This run uses the IHP SG13G2 PDK with a modified .lib file. The gates' delay, capacitance and power values were changed, so the results differ from those of the original IHP SG13G2. The other PDK files (.lef, .gds, wire RC) are unchanged.

<file path="src/rtl/sum_accumulator.sv">
// Frame accumulator for 5-bit ripple-carry adder results ({Cout,Sum}).
// Sums N_SAMPLES accepted samples with saturation, then holds the total until it is consumed.
module sum_accumulator #(
    parameter int N_SAMPLES = 8,
    parameter int ACC_W     = 8
) (
    input  logic             clk,
    input  logic             rst_n,
    input  logic             clear,
    input  logic             in_valid,
    output logic             in_ready,
    input  logic [3:0]       Sum,
    input  logic             Cout,
    output logic [ACC_W-1:0] acc_out,
    output logic             acc_valid,
    input  logic             acc_ready,
    output logic             overflow,
    output logic [7:0]       sample_cnt,
    output logic             busy
);

    typedef enum logic [1:0] {
        S_IDLE  = 2'd0,
        S_ACCUM = 2'd1,
        S_DONE  = 2'd2
    } state_t;

    localparam logic [ACC_W-1:0] ACC_MAX  = '1;
    localparam logic [7:0]       CNT_LAST = 8'(N_SAMPLES - 1);

    state_t           state_q, state_d;
    logic [ACC_W-1:0] acc_q, acc_d;
    logic [7:0]       cnt_q, cnt_d;
    logic             ovf_q, ovf_d;

    logic [ACC_W-1:0] sample;
    logic [ACC_W:0]   sum_ext;
    logic             accept;

    assign sample  = {{(ACC_W-5){1'b0}}, Cout, Sum};
    assign sum_ext = {1'b0, acc_q} + {1'b0, sample};
    assign accept  = in_valid && in_ready;

    // Handshake outputs decode only the state register, so no input-to-output paths exist.
    assign in_ready   = (state_q != S_DONE);
    assign acc_valid  = (state_q == S_DONE);
    assign busy       = (state_q == S_ACCUM);
    assign acc_out    = acc_q;
    assign sample_cnt = cnt_q;
    assign overflow   = ovf_q;

    always_comb begin
        state_d = state_q;
        acc_d   = acc_q;
        cnt_d   = cnt_q;
        ovf_d   = ovf_q;
        case (state_q)
            S_IDLE: begin
                if (accept) begin
                    acc_d   = sample;
                    cnt_d   = 8'd1;
                    ovf_d   = 1'b0;
                    state_d = S_ACCUM;
                end
            end
            S_ACCUM: begin
                if (accept) begin
                    if (sum_ext[ACC_W]) begin
                        acc_d = ACC_MAX;
                        ovf_d = 1'b1;
                    end else begin
                        acc_d = sum_ext[ACC_W-1:0];
                    end
                    cnt_d = cnt_q + 8'd1;
                    if (cnt_q == CNT_LAST) state_d = S_DONE;
                end
            end
            S_DONE: begin
                if (acc_ready) state_d = S_IDLE;
            end
            default: state_d = S_IDLE;
        endcase
        // Abort wins over any accept on the same edge.
        if (clear) begin
            state_d = S_IDLE;
            acc_d   = '0;
            cnt_d   = '0;
            ovf_d   = 1'b0;
        end
    end

    always_ff @(posedge clk or negedge rst_n) begin
        if (!rst_n) begin
            state_q <= S_IDLE;
            acc_q   <= '0;
            cnt_q   <= '0;
            ovf_q   <= 1'b0;
        end else begin
            state_q <= state_d;
            acc_q   <= acc_d;
            cnt_q   <= cnt_d;
            ovf_q   <= ovf_d;
        end
    end

endmodule

</file>
<file path="config.mk">
export PLATFORM = ihp-sg13g2
export DESIGN_NAME = sum_accumulator
export DESIGN_NICKNAME = d
export VERILOG_FILES = /design/src/rtl/sum_accumulator.sv
export SDC_FILE = /design/constraint.sdc
export NUM_CORES = 1
export LEC_CHECK = 0
export BUFFER_PORTS_ARGS = -buffer_cell sg13g2_buf_4
export CORE_MARGIN = 17
export CORE_UTILIZATION = 56
export CTS_BUF_LIST = sg13g2_buf_4
export CTS_CLUSTER_DIAMETER = 80
export DETAILED_ROUTE_END_ITERATION = 8
export GPL_ROUTABILITY_DRIVEN = 0
export LIB_FILES = /design/modified/sg13g2_stdcell_typ_1p20V_25C.lib
export PLACE_DENSITY_LB_ADDON = 0.25
export SLEW_MARGIN = 20
export SYNTH_ARGS = -nofsm -noshare
export SYNTH_HDL_FRONTEND = slang
export SYNTH_SLANG_ARGS = --single-unit
</file>
<file path="constraint.sdc">
create_clock -name clk -period 1.9 [get_ports clk]
set_clock_uncertainty 0.2 [all_clocks]
set_input_delay 0 -clock clk [delete_from_list [all_inputs] [get_ports clk]]
set_output_delay 0 -clock clk [all_outputs]
set_load 0.05 [all_outputs]
</file>
<file path="ihp-sg13g2_excerpts/config.mk">
# Excerpt of ihp-sg13g2/config.mk
# A value set with ?= is a default, which the design's own settings replace.
export DONT_USE_CELLS += \
sg13g2_lgcp_1 \
sg13g2_sighold \
sg13g2_slgcp_1 \
sg13g2_dfrbp_2
export IO_PLACER_V ?= Metal2
export IO_PLACER_H ?= Metal3
export MIN_ROUTING_LAYER    ?= Metal2
export MAX_ROUTING_LAYER    ?= Metal5
</file>
<file path="ihp-sg13g2_excerpts/tech.lef">
# Excerpt of ihp-sg13g2/lef/sg13g2_tech.lef
LAYER Metal1
  TYPE ROUTING ;
  DIRECTION HORIZONTAL ;
  PITCH 0.42 ;
  WIDTH 0.16 ;
END Metal1
LAYER Metal2
  TYPE ROUTING ;
  DIRECTION VERTICAL ;
  PITCH 0.48 ;
  WIDTH 0.20 ;
END Metal2
LAYER Metal3
  TYPE ROUTING ;
  DIRECTION HORIZONTAL ;
  PITCH 0.42 ;
  WIDTH 0.20 ;
END Metal3
LAYER Metal4
  TYPE ROUTING ;
  DIRECTION VERTICAL ;
  PITCH 0.48 ;
  WIDTH 0.20 ;
END Metal4
LAYER Metal5
  TYPE ROUTING ;
  DIRECTION HORIZONTAL ;
  PITCH 0.42 ;
  WIDTH 0.20 ;
END Metal5
# Excerpt of ihp-sg13g2/lef/sg13g2_stdcell.lef
SITE CoreSite
  CLASS CORE ;
  SIZE 0.48 BY 3.78 ;
END CoreSite
</file>
<file path="ihp-sg13g2_excerpts/setRC.tcl">
# Excerpt of ihp-sg13g2/setRC.tcl
# kohm/um and pF/um, for estimates until the routed wires are extracted.
set_layer_rc -layer Metal2 -resistance 2.53519E-03 -capacitance 1.69121E-04
set_layer_rc -layer Metal3 -resistance 1.54329E-03 -capacitance 1.82832E-04
set_layer_rc -layer Metal4 -resistance 6.31424E-04 -capacitance 1.66454E-04
set_layer_rc -layer Metal5 -resistance 6.84051E-04 -capacitance 8.57431E-05
set_wire_rc -signal -resistance 2.07259E-03 -capacitance 1.73072E-04
set_wire_rc -clock -resistance 2.48603E-03 -capacitance 1.44812E-04
</file>
<file path="ihp-sg13g2_excerpts/modified/cells.lib">
/* modified .lib: these are not the original PDK's values */
/* An excerpt, not the whole library; the values are the modified ones that the flow read. Cells:
   for some kinds of gate, the type with the most instances after synthesis of run 1. Some cells of
   the worst setup path after layout of run 1 are included. Delay tables are given for some arcs of
   that path, cut to the rows and columns near its slews and loads. The other tables are samples,
   cut to their first index points. Other cells, attributes and tables are omitted. */
/* /design/modified/sg13g2_stdcell_typ_1p20V_25C.lib (modified) */
library (sg13g2_stdcell_typ_1p20V_25C) {
  delay_model : table_lookup;
  capacitive_load_unit (1,pf);
  leakage_power_unit : "1pW";
  time_unit : "1ns";
  voltage_unit : "1V";
  nom_voltage : 1.2;
  power_lut_template (POWER_7x7ds1) {
    variable_1 : input_transition_time;
    variable_2 : total_output_net_capacitance;
  }
  lu_table_template (TIMING_DELAY_7x7ds1) {
    variable_1 : input_net_transition;
    variable_2 : total_output_net_capacitance;
  }
  power_lut_template (passive_POWER_7x1ds1) {
    variable_1 : input_transition_time;
  }
  cell (sg13g2_a21oi_1) {
    area : 9.072;
    cell_leakage_power : 69.831;
    pin (Y) {
      direction : "output";
      function : "!((A1*A2)+B1)";
      max_capacitance : 0.3;
      timing () {
        related_pin : "A2";
        timing_sense : negative_unate;
        timing_type : combinational;
        cell_rise (TIMING_DELAY_7x7ds1) {
          index_1 ("0.0966, 0.174");
          index_2 ("0.001, 0.0234, 0.039");
          values ( \
            "0.0773058, 0.204262, 0.288416", \
            "0.0931265, 0.230153, 0.315117" \
          );
        }
      }
      internal_power () {
        related_pin : "B1";
        rise_power (POWER_7x7ds1) {
          index_1 ("0.0186, 0.0966, 0.174");
          index_2 ("0.001, 0.0234, 0.039");
          values ( \
            "0.00379222, 0.00454885, 0.00447905", \
            "0.0036917, 0.00412802, 0.00420924", \
            "0.00395211, 0.00399857, 0.00409919" \
          );
        }
      }
    }
    pin (A1) {
      direction : "input";
      capacitance : 0.00385782;
    }
    pin (A2) {
      direction : "input";
      capacitance : 0.00390335;
    }
    pin (B1) {
      direction : "input";
      capacitance : 0.00368421;
    }
  }
  cell (sg13g2_and3_1) {
    area : 12.7008;
    cell_leakage_power : 114.396;
    pin (X) {
      direction : "output";
      function : "(A*B*C)";
      max_capacitance : 0.3;
      timing () {
        related_pin : "A";
        timing_sense : positive_unate;
        timing_type : combinational;
        cell_rise (TIMING_DELAY_7x7ds1) {
          index_1 ("0.0186, 0.0966, 0.174");
          index_2 ("0.001, 0.0234, 0.039");
          values ( \
            "0.0755163, 0.139027, 0.175956", \
            "0.102228, 0.166167, 0.203338", \
            "0.121673, 0.186902, 0.224091" \
          );
        }
      }
    }
    pin (A) {
      direction : "input";
      capacitance : 0.00319501;
    }
    pin (B) {
      direction : "input";
      capacitance : 0.00316816;
    }
    pin (C) {
      direction : "input";
      capacitance : 0.00317832;
    }
  }
  cell (sg13g2_buf_1) {
    area : 7.2576;
    pin (X) {
      direction : "output";
      function : "A";
      max_capacitance : 0.3;
      timing () {
        related_pin : "A";
        timing_sense : positive_unate;
        timing_type : combinational;
        cell_rise (TIMING_DELAY_7x7ds1) {
          index_1 ("0.174, 0.3294");
          index_2 ("0.001, 0.0234, 0.039");
          values ( \
            "0.133887, 0.220305, 0.276502", \
            "0.171451, 0.261488, 0.31758" \
          );
        }
      }
    }
    pin (A) {
      direction : "input";
      capacitance : 0.0024671;
    }
  }
  cell (sg13g2_buf_2) {
    area : 9.072;
    cell_leakage_power : 159.76;
    pin (X) {
      direction : "output";
      function : "A";
      max_capacitance : 0.6;
    }
    pin (A) {
      direction : "input";
      capacitance : 0.00285499;
    }
  }
  cell (sg13g2_dfrbpq_1) {
    area : 48.9888;
    cell_leakage_power : 357.361;
    pin (Q) {
      direction : "output";
      function : "IQ";
      max_capacitance : 0.3;
      timing () {
        related_pin : "CLK";
        timing_sense : non_unate;
        timing_type : rising_edge;
        cell_rise (TIMING_DELAY_7x7ds1) {
          index_1 ("0.0186, 0.0966");
          index_2 ("0.0234, 0.039, 0.0648, 0.108");
          values ( \
            "0.305747, 0.365523, 0.464704, 0.629672", \
            "0.358389, 0.418325, 0.517011, 0.682088" \
          );
        }
      }
    }
    pin (CLK) {
      direction : "input";
      capacitance : 0.00285277;
      internal_power () {
        rise_power (passive_POWER_7x1ds1) {
          index_1 ("0.0186, 0.0966");
          values ( \
            "0.0165702, 0.0159907" \
          );
        }
      }
    }
    pin (D) {
      direction : "input";
      capacitance : 0.00146221;
    }
    pin (RESET_B) {
      direction : "input";
      capacitance : 0.00523926;
    }
    ff (IQ,IQN) {
      clear : "RESET_B'";
      clocked_on : "CLK";
      next_state : "D";
    }
  }
  cell (sg13g2_inv_1) {
    area : 5.4432;
    cell_leakage_power : 32.1316;
    pin (Y) {
      direction : "output";
      function : "!(A)";
      max_capacitance : 0.3;
      timing () {
        related_pin : "A";
        timing_sense : negative_unate;
        timing_type : combinational;
        cell_rise (TIMING_DELAY_7x7ds1) {
          index_1 ("0.0186, 0.0966");
          index_2 ("0.001, 0.0234, 0.039");
          values ( \
            "0.0236494, 0.0976314, 0.147358", \
            "0.0458084, 0.146486, 0.198193" \
          );
        }
      }
    }
    pin (A) {
      direction : "input";
      capacitance : 0.00283878;
    }
  }
  cell (sg13g2_mux2_2) {
    area : 19.9584;
    cell_leakage_power : 160.832;
    pin (X) {
      direction : "output";
      function : "(!S*A0)+(S*A1)";
      max_capacitance : 0.6;
      timing () {
        related_pin : "A0";
        timing_sense : positive_unate;
        timing_type : combinational;
        cell_rise (TIMING_DELAY_7x7ds1) {
          index_1 ("0.0186, 0.0966, 0.174");
          index_2 ("0.001, 0.0468, 0.078");
          values ( \
            "0.0981124, 0.182861, 0.231052", \
            "0.139181, 0.224417, 0.272528", \
            "0.169016, 0.256042, 0.304138" \
          );
        }
      }
    }
    pin (A0) {
      direction : "input";
      capacitance : 0.00241171;
    }
    pin (A1) {
      direction : "input";
      capacitance : 0.00250148;
    }
    pin (S) {
      direction : "input";
      capacitance : 0.0043867;
    }
  }
  cell (sg13g2_nand2_1) {
    area : 7.2576;
    cell_leakage_power : 60.9342;
    pin (Y) {
      direction : "output";
      function : "!(A*B)";
      max_capacitance : 0.3;
    }
    pin (A) {
      direction : "input";
      capacitance : 0.00239532;
    }
    pin (B) {
      direction : "input";
      capacitance : 0.00247184;
    }
  }
  cell (sg13g2_nand3_1) {
    area : 9.072;
    pin (Y) {
      direction : "output";
      function : "!(A*B*C)";
      max_capacitance : 0.3;
      timing () {
        related_pin : "C";
        timing_sense : negative_unate;
        timing_type : combinational;
        cell_fall (TIMING_DELAY_7x7ds1) {
          index_1 ("0.0966, 0.174");
          index_2 ("0.001, 0.0234");
          values ( \
            "0.0986426, 0.266278", \
            "0.118868, 0.297718" \
          );
        }
      }
    }
    pin (A) {
      direction : "input";
      capacitance : 0.00239021;
    }
    pin (B) {
      direction : "input";
      capacitance : 0.00249788;
    }
    pin (C) {
      direction : "input";
      capacitance : 0.00247271;
    }
  }
  cell (sg13g2_nand3b_1) {
    area : 12.7008;
    pin (Y) {
      direction : "output";
      function : "!(!A_N*B*C)";
      max_capacitance : 0.3;
      timing () {
        related_pin : "A_N";
        timing_sense : positive_unate;
        timing_type : combinational;
        cell_fall (TIMING_DELAY_7x7ds1) {
          index_1 ("0.0186, 0.0966");
          index_2 ("0.001, 0.0234");
          values ( \
            "0.0906162, 0.254728", \
            "0.128174, 0.292308" \
          );
        }
      }
    }
    pin (A_N) {
      direction : "input";
      capacitance : 0.00184472;
    }
    pin (B) {
      direction : "input";
      capacitance : 0.00246766;
    }
    pin (C) {
      direction : "input";
      capacitance : 0.00248157;
    }
  }
  cell (sg13g2_nor2_1) {
    area : 7.2576;
    pin (Y) {
      direction : "output";
      function : "!(A+B)";
      max_capacitance : 0.3;
      timing () {
        related_pin : "B";
        timing_sense : negative_unate;
        timing_type : combinational;
        cell_fall (TIMING_DELAY_7x7ds1) {
          index_1 ("0.174, 0.3294");
          index_2 ("0.001, 0.0234, 0.039");
          values ( \
            "0.0774519, 0.218903, 0.281427", \
            "0.0977943, 0.291894, 0.372475" \
          );
        }
      }
    }
    pin (A) {
      direction : "input";
      capacitance : 0.00288865;
    }
    pin (B) {
      direction : "input";
      capacitance : 0.00277311;
    }
  }
  cell (sg13g2_nor2b_1) {
    area : 9.072;
    cell_leakage_power : 104.206;
    pin (Y) {
      direction : "output";
      function : "!(A+!B_N)";
      max_capacitance : 0.3;
    }
    pin (A) {
      direction : "input";
      capacitance : 0.00277731;
    }
    pin (B_N) {
      direction : "input";
      capacitance : 0.00215263;
    }
  }
  cell (sg13g2_o21ai_1) {
    area : 9.072;
    cell_leakage_power : 97.5128;
    pin (Y) {
      direction : "output";
      function : "!((A1+A2)*B1)";
      max_capacitance : 0.3;
      timing () {
        related_pin : "A2";
        timing_sense : negative_unate;
        timing_type : combinational;
        cell_rise (TIMING_DELAY_7x7ds1) {
          index_1 ("0.0186, 0.0966");
          index_2 ("0.001, 0.0234, 0.039");
          values ( \
            "0.0497112, 0.183909, 0.275176", \
            "0.0747128, 0.214193, 0.305759" \
          );
        }
      }
      internal_power () {
        related_pin : "B1";
        rise_power (POWER_7x7ds1) {
          index_1 ("0.0186, 0.0966, 0.174");
          index_2 ("0.001, 0.0234");
          values ( \
            "0.00184697, 0.00240706", \
            "0.00167971, 0.00214965", \
            "0.00184142, 0.00199189" \
          );
        }
      }
    }
    pin (A1) {
      direction : "input";
      capacitance : 0.00330412;
    }
    pin (A2) {
      direction : "input";
      capacitance : 0.00327379;
    }
    pin (B1) {
      direction : "input";
      capacitance : 0.00314544;
    }
  }
  cell (sg13g2_or2_1) {
    area : 9.072;
    cell_leakage_power : 76.9797;
    pin (X) {
      direction : "output";
      function : "(A+B)";
      max_capacitance : 0.3;
      timing () {
        related_pin : "A";
        timing_sense : positive_unate;
        timing_type : combinational;
        cell_rise (TIMING_DELAY_7x7ds1) {
          index_1 ("0.0186, 0.0966");
          index_2 ("0.001, 0.0234");
          values ( \
            "0.0603124, 0.130905", \
            "0.100078, 0.17123" \
          );
        }
      }
    }
    pin (A) {
      direction : "input";
      capacitance : 0.00308594;
    }
    pin (B) {
      direction : "input";
      capacitance : 0.0028714;
    }
  }
  cell (sg13g2_xnor2_1) {
    area : 14.5152;
    cell_leakage_power : 93.4882;
    pin (Y) {
      direction : "output";
      function : "!(A^B)";
      max_capacitance : 0.3;
      timing () {
        related_pin : "A";
        timing_sense : non_unate;
        timing_type : combinational;
        cell_rise (TIMING_DELAY_7x7ds1) {
          index_1 ("0.0186, 0.0966, 0.174");
          index_2 ("0.001, 0.0234");
          values ( \
            "0.0728908, 0.249796", \
            "0.109797, 0.292901", \
            "0.132723, 0.330132" \
          );
        }
      }
    }
    pin (A) {
      direction : "input";
      capacitance : 0.00517205;
    }
    pin (B) {
      direction : "input";
      capacitance : 0.00468125;
    }
  }
}
</file>
# results with the modified .lib
### The excerpt's cells in the synthesized netlist of run 1

Cells by type:

| library cell | count | area (um^2) |
|---|---|---|
| dfrbpq_1 | 19 | 930.8 |
| o21ai_1 | 18 | 163.3 |
| a21oi_1 | 12 | 108.9 |
| nand2_1 | 11 | 79.8 |
| nand3_1 | 9 | 81.6 |
| inv_1 | 8 | 43.5 |
| and3_1 | 5 | 63.5 |
| nor2b_1 | 5 | 45.4 |
| nor2_1 | 4 | 29.0 |
| xnor2_1 | 3 | 43.5 |
| buf_2 | 3 | 27.2 |
| or2_1 | 3 | 27.2 |
| mux2_2 | 1 | 20.0 |
| nand3b_1 | 1 | 12.7 |
| buf_1 | 1 | 7.3 |
| other types (16) | 47 | 549.6 |
| total | 150 | 2,233.3 |

### Slew, load and delay along the final worst setup path of run 1

With extracted wires. A load is pins plus wire; the timer also models wire resistance, so a delay can differ from the table's value at that load.

| start of the path | value |
|---|---|
| path kind | flip-flop to flip-flop |
| clock arrival at the launching flip-flop | 0.2467 ns |

Arc by arc:

| library cell | timing arc | edge in and out | input wire delay (ns) | input transition (ns) | fanout | load (pF) | arc delay (ns) | arrival at the output (ns) |
|---|---|---|---|---|---|---|---|---|
| dfrbpq_1 | CLK -> Q | rise -> rise | 0.0000 | 0.0478 | 8 | 0.0425 | 0.3988 | 0.6454 |
| nor2_1 | B -> Y | rise -> fall | 0.0001 | 0.2445 | 2 | 0.0071 | 0.1315 | 0.7771 |
| nand3b_1 | A_N -> Y | fall -> fall | 0.0001 | 0.0936 | 1 | 0.0046 | 0.1533 | 0.9304 |
| o21ai_1 | A2 -> Y | fall -> rise | 0.0000 | 0.0792 | 4 | 0.0217 | 0.1966 | 1.1270 |
| buf_1 | A -> X | rise -> rise | 0.0003 | 0.2061 | 7 | 0.0296 | 0.2510 | 1.3784 |
| nand3_1 | C -> Y | rise -> fall | 0.0004 | 0.1643 | 1 | 0.0066 | 0.1607 | 1.5395 |
| a21oi_1 | A2 -> Y | fall -> rise | 0.0001 | 0.1023 | 1 | 0.0026 | 0.0878 | 1.6273 |

| end of the path | value |
|---|---|
| arrival | 1.6273 ns |
| data required time | 1.7899 ns |
| setup slack | 0.1626 ns |

# results with the modified .lib
==> metrics.md, run 1 <==
| Metric | Value |
|---|---|
| HPWL Detailed | 3640 um |
| Postcts setup bufs | 0 |
| DR pass1 iterations | 4 |
| Switch share | 0.192 |
| CP Launch Type | register |
| Initial core utilization | 0.592 |
| Insertion delay to the later sink of the worst-skew pair | 0.25 ns |
| Routed vias | 1279 |
| R2r setup slk | 0.16 ns |
| Yosys warns | 1 |
| Metal2 GRT Util | 0.206 |
| Netlist cell types | 31 |
| Layout cell share with drive strength beyond 1 | 0.214 |
| Pleak | 0.0644 uW |
| Commonest non-fill, non-tap cell in the layout | buf_4 |
| Placed Area | 0.00267 sq mm |
| Final WL | 4730 um |
| CTS root buffer | buf_4 |
| HP Class | register to register |
| Worst r2r dst | overflow |
| H-tree levels | 2 |
| Seq/Total Area, Yosys | 0.417 |
| Final setup violation count | 0 |
| Port Buffers | 29 |
| Final Hold Fails | 0 |
| Clk network pwr share | 0.141 |
| Hold_sp | overflow |
| Int Power | 1070 uW |
| Grt ovf | 0 |
| Cell Rows | 16 |
| Yosys reg bits | 19 |
| Combinational power share | 0.195 |
| RSZ-0062 raised after global routing | false |
| Syn Inst Count | 150 |
| Setup_tns | 0 ns |
| Tcrit/Tclk final | 0.914 |
| Global-route wire length before repair | 7750 um |
| Tap cells | 0 |
| CTS Buf Count | 5 |
| GRT Metal3 Usage | 0.105 |
| Routed len/inst | 24.2 um |
| # DRC | 0 |
| Antenna Cells | 0 |
| Status | finished, final reports clean |
| Slew @ Worst Pin | 0.311 ns |
| End of the worst hold path | overflow |
| Nets | 207 |
| Synth area leaders | dfrbpq_1 (42%), o21ai_1 (7.3%), a21oi_1 (4.9%) |
| Mapped Area | 0.00223 sq mm |
| Net Switching | 255 uW |
| Power per cell area | 458 mW/mm^2 |
| Crit path max fanout | 8 |
| Maximum vdd ir drop | 2530 uV |
| Worst setup EP type | register |
| Metal4 track demand over resource | 0 |
| Fin area | 0.00289 sq mm |
| Area Overhead vs Synth | 29.5% |
| Max-fanout violation count | 0 |
| Die area | 0.00944 sq mm |
| Most frequent cells in the layout | buf_4 (34), dfrbpq_1 (19), o21ai_1 (18), a21oi_1 (12), nand2_1 (11) |
| Sequential share of power | 0.664 |
| Worst hold stages | 2 |
| Final Max Tran Viols | 0 |
| Initial antenna violation count | 0 |
| CTS max path bufs | 2 |
| Die Ht | 97.2 um |
| Total GRT Usage | 0.0744 |
| DR iter-0 viols | 85 |
| Io pins | 30 |
| Largest net degree at the start of global routing | 9 |
| Syn avg cell area | 14.9 sq um |
| Top cell type's share of synthesized area | 0.417 |
| R2R depth | 6 |
| Final min period | 1.74 ns |
| Worst path required time | 1.79 ns |
| Slew margin rel. | 0.876 |
| Busiest metal layer after global routing | Metal2 |
| Clock transition at path regs | 0.05 ns |
| Max Clk Rate | 576 MHz |
| Critical path arrival | 1.63 ns |
| CTS tree | built |
| MaxCap Viol Count | 0 |
| Core area | 0.00377 sq mm |
| Crit path kind | register to register |
| Die Span X | 97.2 um |
| Post-DRT Antenna Nets | 0 |
| Sink Count | 19 |
| Syn Nets | 160 |
| Crit Reg-Reg Startpoint | acc_out[3] |
| Number of global-route vias before repair | 1275 |
| Vias per inst | 6.53 |
| Largest area contributor in the netlist | dfrbpq_1 |
-- metrics by stage --
step           total power, uW  utilization  setup WS [ns]  std cells  hold WS, ns
6_report                  1320        0.766          0.163        196        0.202
5_1_grt                   1370        0.766         0.0294        196        0.220
4_1_cts                   1330        0.766          0.171        196        0.200
3_5_place_dp              1140        0.707          0.190        181       0.0132
3_3_place_gp              1130        0.707          0.264        181      0.00758
2_1_floorplan             1060            -          0.217        150       -0.135
-- flip-flops by register name, summed over array words and instances, names as in the netlist --
register and flops:
acc_out 8, state_q 2, overflow 1, sample_cnt 8
-- worst max-delay path, cell delays in order (launching register included) --
cell and delay [ns]:
dfrbpq_1 0.40, nor2_1 0.13, nand3b_1 0.15, o21ai_1 0.20, buf_1 0.25, nand3_1 0.16, a21oi_1 0.09
-- synthesized netlist by cell type --
cell type and count:
nand3b_1 1, or3_1 2, xor2_1 3, nor3_2 1, xnor2_1 3, and2_1 4, nand4_1 5, mux2_2 1
and4_1 2, nor2_1 4, a22oi_1 5, a21oi_1 12, or2_2 1, nor2b_1 5, a221oi_1 4, nand3_1 9
inv_1 8, nand2_2 1, buf_2 3, or4_1 1, dfrbpq_1 19, nor3_1 5, or2_1 3, nor2_2 2
and3_1 5, nand2b_1 3, buf_1 1, a21o_1 7, o21ai_1 18, nand2_1 11, nor2b_2 1
-- cells by family (layout without fill, tap and decap cells) --
group                     count (synthesis)  in the layout  synth area share
AOI/OAI and AO/OA                        46             46             0.212
xor gates and xnor gates                  6              6            0.0390
buffers and inverters                    12             58            0.0349
DFF                                      19             19             0.417
muxes                                     1              1           0.00894
and+or+nand+nor                          66             66             0.288
-- layout make-up --
cell class | instances | area (sq um)
Multi-Input combinational cell | 119 | 1230
Fill cell | 168 | 882
Timing Repair Buffer | 44 | 611
Clock inverter | 1 | 5.44
Sequential cell | 19 | 931
Inverter | 8 | 43.5
Clock buffer | 5 | 72.6
-- power by group through the flow --
stage | clock (uW) | combinational, uW | sequential (uW)
CTS | 190 | 258 | 879
floorplan | 0 | 144 | 915
detailed placement | 0 | 245 | 892
global route | 207 | 277 | 882
finish | 186 | 258 | 880
global placement | 0 | 239 | 889
-- worst max path at each step --
stage | start | end | slack, ns | cells past startpoint
3_5_place_dp | acc_out[3] | overflow | 0.19 | 6
4_1_cts | acc_out[3] | overflow | 0.17 | 6
2_1_floorplan | acc_out[3] | acc_out[0] | 0.22 | 6
5_1_grt | acc_out[3] | overflow | 0.03 | 6
6_report | acc_out[3] | overflow | 0.16 | 6
3_3_place_gp | acc_out[3] | overflow | 0.26 | 6
-- metal layers --
layer	up-vias	part of all wire	wire length [um]
Metal5	-	0.0015	7
Metal4	4	0.025	120
Metal3	32	0.40	1900
Metal2	591	0.57	2700
Metal1	652	-	-
-- what timing repair did --
item	CTS	global route
hold endpoints to repair	18	0
endpoints found under the setup margin	0	0
hold buffers	9	0
resized for setup	0	0
Note: power is estimated with default switching activity, not from simulation.
==> run 2, diff against run 1 <==
--- a/config.mk
+++ b/config.mk
@@ -5,12 +5,13 @@
 export SDC_FILE = /design/constraint.sdc
 export NUM_CORES = 1
 export LEC_CHECK = 0
+export ABC_AREA = 1
 export BUFFER_PORTS_ARGS = -buffer_cell sg13g2_buf_4
-export CORE_MARGIN = 17
-export CORE_UTILIZATION = 56
+export CORE_AREA = 17 17 80 83
 export CTS_BUF_LIST = sg13g2_buf_4
 export CTS_CLUSTER_DIAMETER = 80
 export DETAILED_ROUTE_END_ITERATION = 8
+export DIE_AREA = 0 0 97 100
 export GPL_ROUTABILITY_DRIVEN = 0
 export LIB_FILES = /design/modified/sg13g2_stdcell_typ_1p20V_25C.lib
 export PLACE_DENSITY_LB_ADDON = 0.25
==> constraint.sdc (replaced) <==
create_clock -name clk -period 1.96 [get_ports clk]
set_clock_uncertainty 0.2 [all_clocks]
set_input_delay 0 -clock clk [delete_from_list [all_inputs] [get_ports clk]]
set_output_delay 0 -clock clk [all_outputs]
set_load 0.05 [all_outputs]
# results with the modified .lib
==> metrics.md, run 2 <==
| Metric | Value |
|---|---|
| Status | finished, final reports clean |
| Combinational power share | 0.316 (+0.121) |
| Slew margin rel. | 0.842 (-0.0340) |
| Number of global-route vias before repair | 1070 (-16%) |
| Total GRT Usage | 0.0665 (-0.00790) |
| Mapped Area | 0.00200 sq mm (-10%) |
| Grt ovf | 0 (unchanged) |
| Commonest non-fill, non-tap cell in the layout | buf_4 |
| Multi-input gate area | 963 sq um (-22%) |
| Pleak | 0.0764 uW (+19%) |
| Post-synth top cells | dfrbpq_1 (19), nor2_1 (19), a21oi_1 (17), nand2_1 (15), o21ai_1 (12) |
| Initial antenna violation count | 0 (unchanged) |
| Final Max Tran Viols | 0 (unchanged) |
| CP Launch Type | primary input |
| Synth area leaders | dfrbpq_1 (47%), a21oi_1 (7.7%), nor2_1 (6.9%) |
| CTS tree | built |
| # DRC | 0 (unchanged) |
| HPWL Detailed | 3190 um (-12%) |
| HP Class | register to register |
| H-tree levels | 2 (unchanged) |
| Max Clk Rate | 556 MHz |
| Worst path required time | 1.84 ns (+0.05 ns) |
| Seq/Total Area, Yosys | 0.465 (+0.0483) |
| Crit path top cell by count | a21oi_2 |
| Layout cell share with drive strength beyond 1 | 0.268 (+0.0541) |
| Final WS setup | 0.163 ns (+0.0000250 ns) |
| Antenna Cells | 0 (unchanged) |
| Slowest stage cell on the critical path | dlygate4sd3_1 |
| Net Switching | 439 uW (+72%) |
| Worst setup EP type | register |
| Yosys reg bits | 19 (unchanged) |
| Syn avg cell area | 14.2 sq um (-4.7%) |
| Insertion delay to the later sink of the worst-skew pair | 0.25 ns (about the same) |
| Switch share | 0.263 (+0.0709) |
| Tcrit/Tclk final | 0.917 |
| Sink Count | 19 (unchanged) |
| Die Span X | 97 um (-0.16%) |
| Syn Inst Count | 141 (-6.0%) |
| Filler Cells Inserted | 184 (+9.5%) |
| Nets | 201 (-2.9%) |
| Top cell type's share of synthesized area | 0.465 (+0.0483) |
| CTS max path bufs | 2 (unchanged) |
| Most frequent cells in the layout | buf_4 (34), dfrbpq_1 (19), nor2_1 (18), a21oi_1 (17), nand2_1 (15) |
| Maximum vdd ir drop | 5340 uV (+110%) |
| Routed len/inst | 21.4 um (-11%) |
| Syn Nets | 151 (-5.6%) |
| Worst slack at placement | 0.192 ns (+0.00204 ns) |
| Critical path arrival | 1.68 ns (+0.05 ns) |
| Crit path kind | primary input to register |
| CTS Buf Count | 5 (unchanged) |
| Final min period | 1.80 ns |
| RSZ-0062 raised after global routing | false |
| Io pins | 30 (unchanged) |
| Post-DRT Antenna Nets | 0 (unchanged) |
| Max-fanout violation count | 0 (unchanged) |
| Routed vias | 1068 (-16%) |
| Setup_tns | 0 ns (unchanged) |
| Final setup violation count | 0 (unchanged) |
| Sequence of cells on the critical path | dlygate4sd3_1, buf_4, inv_2, nand2_2, a21oi_2, o21ai_1, a21oi_2, o21ai_1, nand3_1, buf_2, nor2_2, nand2_2, a21oi_2 |
| Area Overhead vs Synth | 34.0% |
| DR pass1 iterations | 4 (unchanged) |
| Yosys warns | 1 (unchanged) |
| Largest net degree at the start of global routing | 9 (unchanged) |
| Clk network pwr share | 0.109 (-0.032) |
| Initial core utilization | 0.530 (-0.0615) |
| Cell Rows | 16 (unchanged) |
| Port Buffers | 29 (unchanged) |
| Final WL | 4070 um (-14%) |
| Largest area contributor in the netlist | dfrbpq_1 |
| Ys flop type | dfrbpq_1 |
| Fin Hold WS | 0.235 ns (+0.0328 ns) |
| MaxCap Viol Count | 0 (unchanged) |
| Crit path max fanout | 8 (unchanged) |
| Final core occ | 0.711 (-0.0558) |
| Die Ht | 100 um (+2.9%) |
| Die area | 0.00970 sq mm (+2.8%) |
| Core area | 0.00377 sq mm (unchanged) |
| Power per cell area | 622 mW/mm^2 (+36%) |
| Vias per inst | 5.62 (-14%) |
| Final Hold Fails | 0 (unchanged) |
| Global-route wire length before repair | 6880 um (-11%) |
| DR iter-0 viols | 81 (-4.7%) |
| Power Total | 1670 uW (+26%) |
| Sequential share of power | 0.575 (-0.089) |
| Clock transition at path regs | 0.05 ns (about the same) |
| Slew @ Worst Pin | 0.396 ns (+0.0853 ns) |
| Int Power | 1230 uW (+15%) |
| CTS root buffer | buf_4 |
| Reg area | 931 sq um (unchanged) |
| Tap cells | 0 (unchanged) |
| Netlist cell types | 23 (-26%) |
| Worst path max stage delay | 0.47 ns (+0.07 ns) |
run 2: cell types whose count changed after synthesis, sizes merged, moves of 4 or more:
cell	before	now
inv	8	15
nand4	5	0
a21oi	12	20
o21ai	18	12
a22oi	5	0
a21o	7	2
and3	5	1
nor2	6	22
nand2	12	18
nand3	9	3
a221oi	4	0
run 2: final timing paths:
path,slack [ns],cells after the start,end,startpoint
setup / recovery,0.16,13,overflow,Sum[1]
hold / removal,0.23,2,overflow,overflow
setup reg to reg,0.17,11,overflow,acc_out[1]
hold reg to reg,0.23,2,overflow,overflow
max in group asynchronous,0.69,4,overflow,rst_n
min in group asynchronous,0.31,2,sample_cnt[7],rst_n
run 2: per-layer routing:
metal,global-route usage,wire (um),part of all wire
Metal2,0.194,2450,0.60
Metal4,0,68,0.017
Metal5,0,0,0
Metal3,0.0881,1560,0.38
run 2: area by class of cell:
type | instances | share of cell area
multi-input combinational | 105 | 0.359
sequential | 19 | 0.347
timing repair buffer | 45 | 0.231
inverter | 15 | 0.0332
clock buffer | 5 | 0.0271
clock inverter | 1 | 0.00203
run 2: per-stage QoR:
step                instances  instance area, sq um
detailed placement        175                  2450
CTS                       190                  2680
floorplan                 141                  2000
global placement          175                  2450
finish                    190                  2680
global route              190                  2680
run 2: what timing repair did:
action | in CTS | in global routing
hold buffers | 9 | 0
gates resized for setup | 0 | 1
endpoints found under the setup margin | 0 | 3
setup buffers | 0 | 0
hold endpoints to repair | 17 | 0
run 2: worst max-delay path, delay by kind of cell:
kind / cells / cell delay (ns)
AND/OR/NAND/NOR: 4 / 0.37
buffers and inverters: 4 / 0.84
AO/OA/AOI/OAI: 5 / 0.47
run 2: logic make-up (layout without fill, tap and decap cells):
logic type / Yosys count / after routing / synth area share
simple gates: 66 / 66 / 0.277
buf+inv: 17 / 66 / 0.0553
compound gates: 34 / 34 / 0.166
flops: 19 / 19 / 0.465
xor+xnor: 5 / 5 / 0.0363
run 2: power by group through the flow:
stage                     Sequential, uW  Combinational, uW  Clock, uW
after CTS                            960                528        187
after floorplan                     1040                284          0
after global routing                 966                570        205
final                                960                528        181
after global placement               970                507          0
after detailed placement             972                515          0
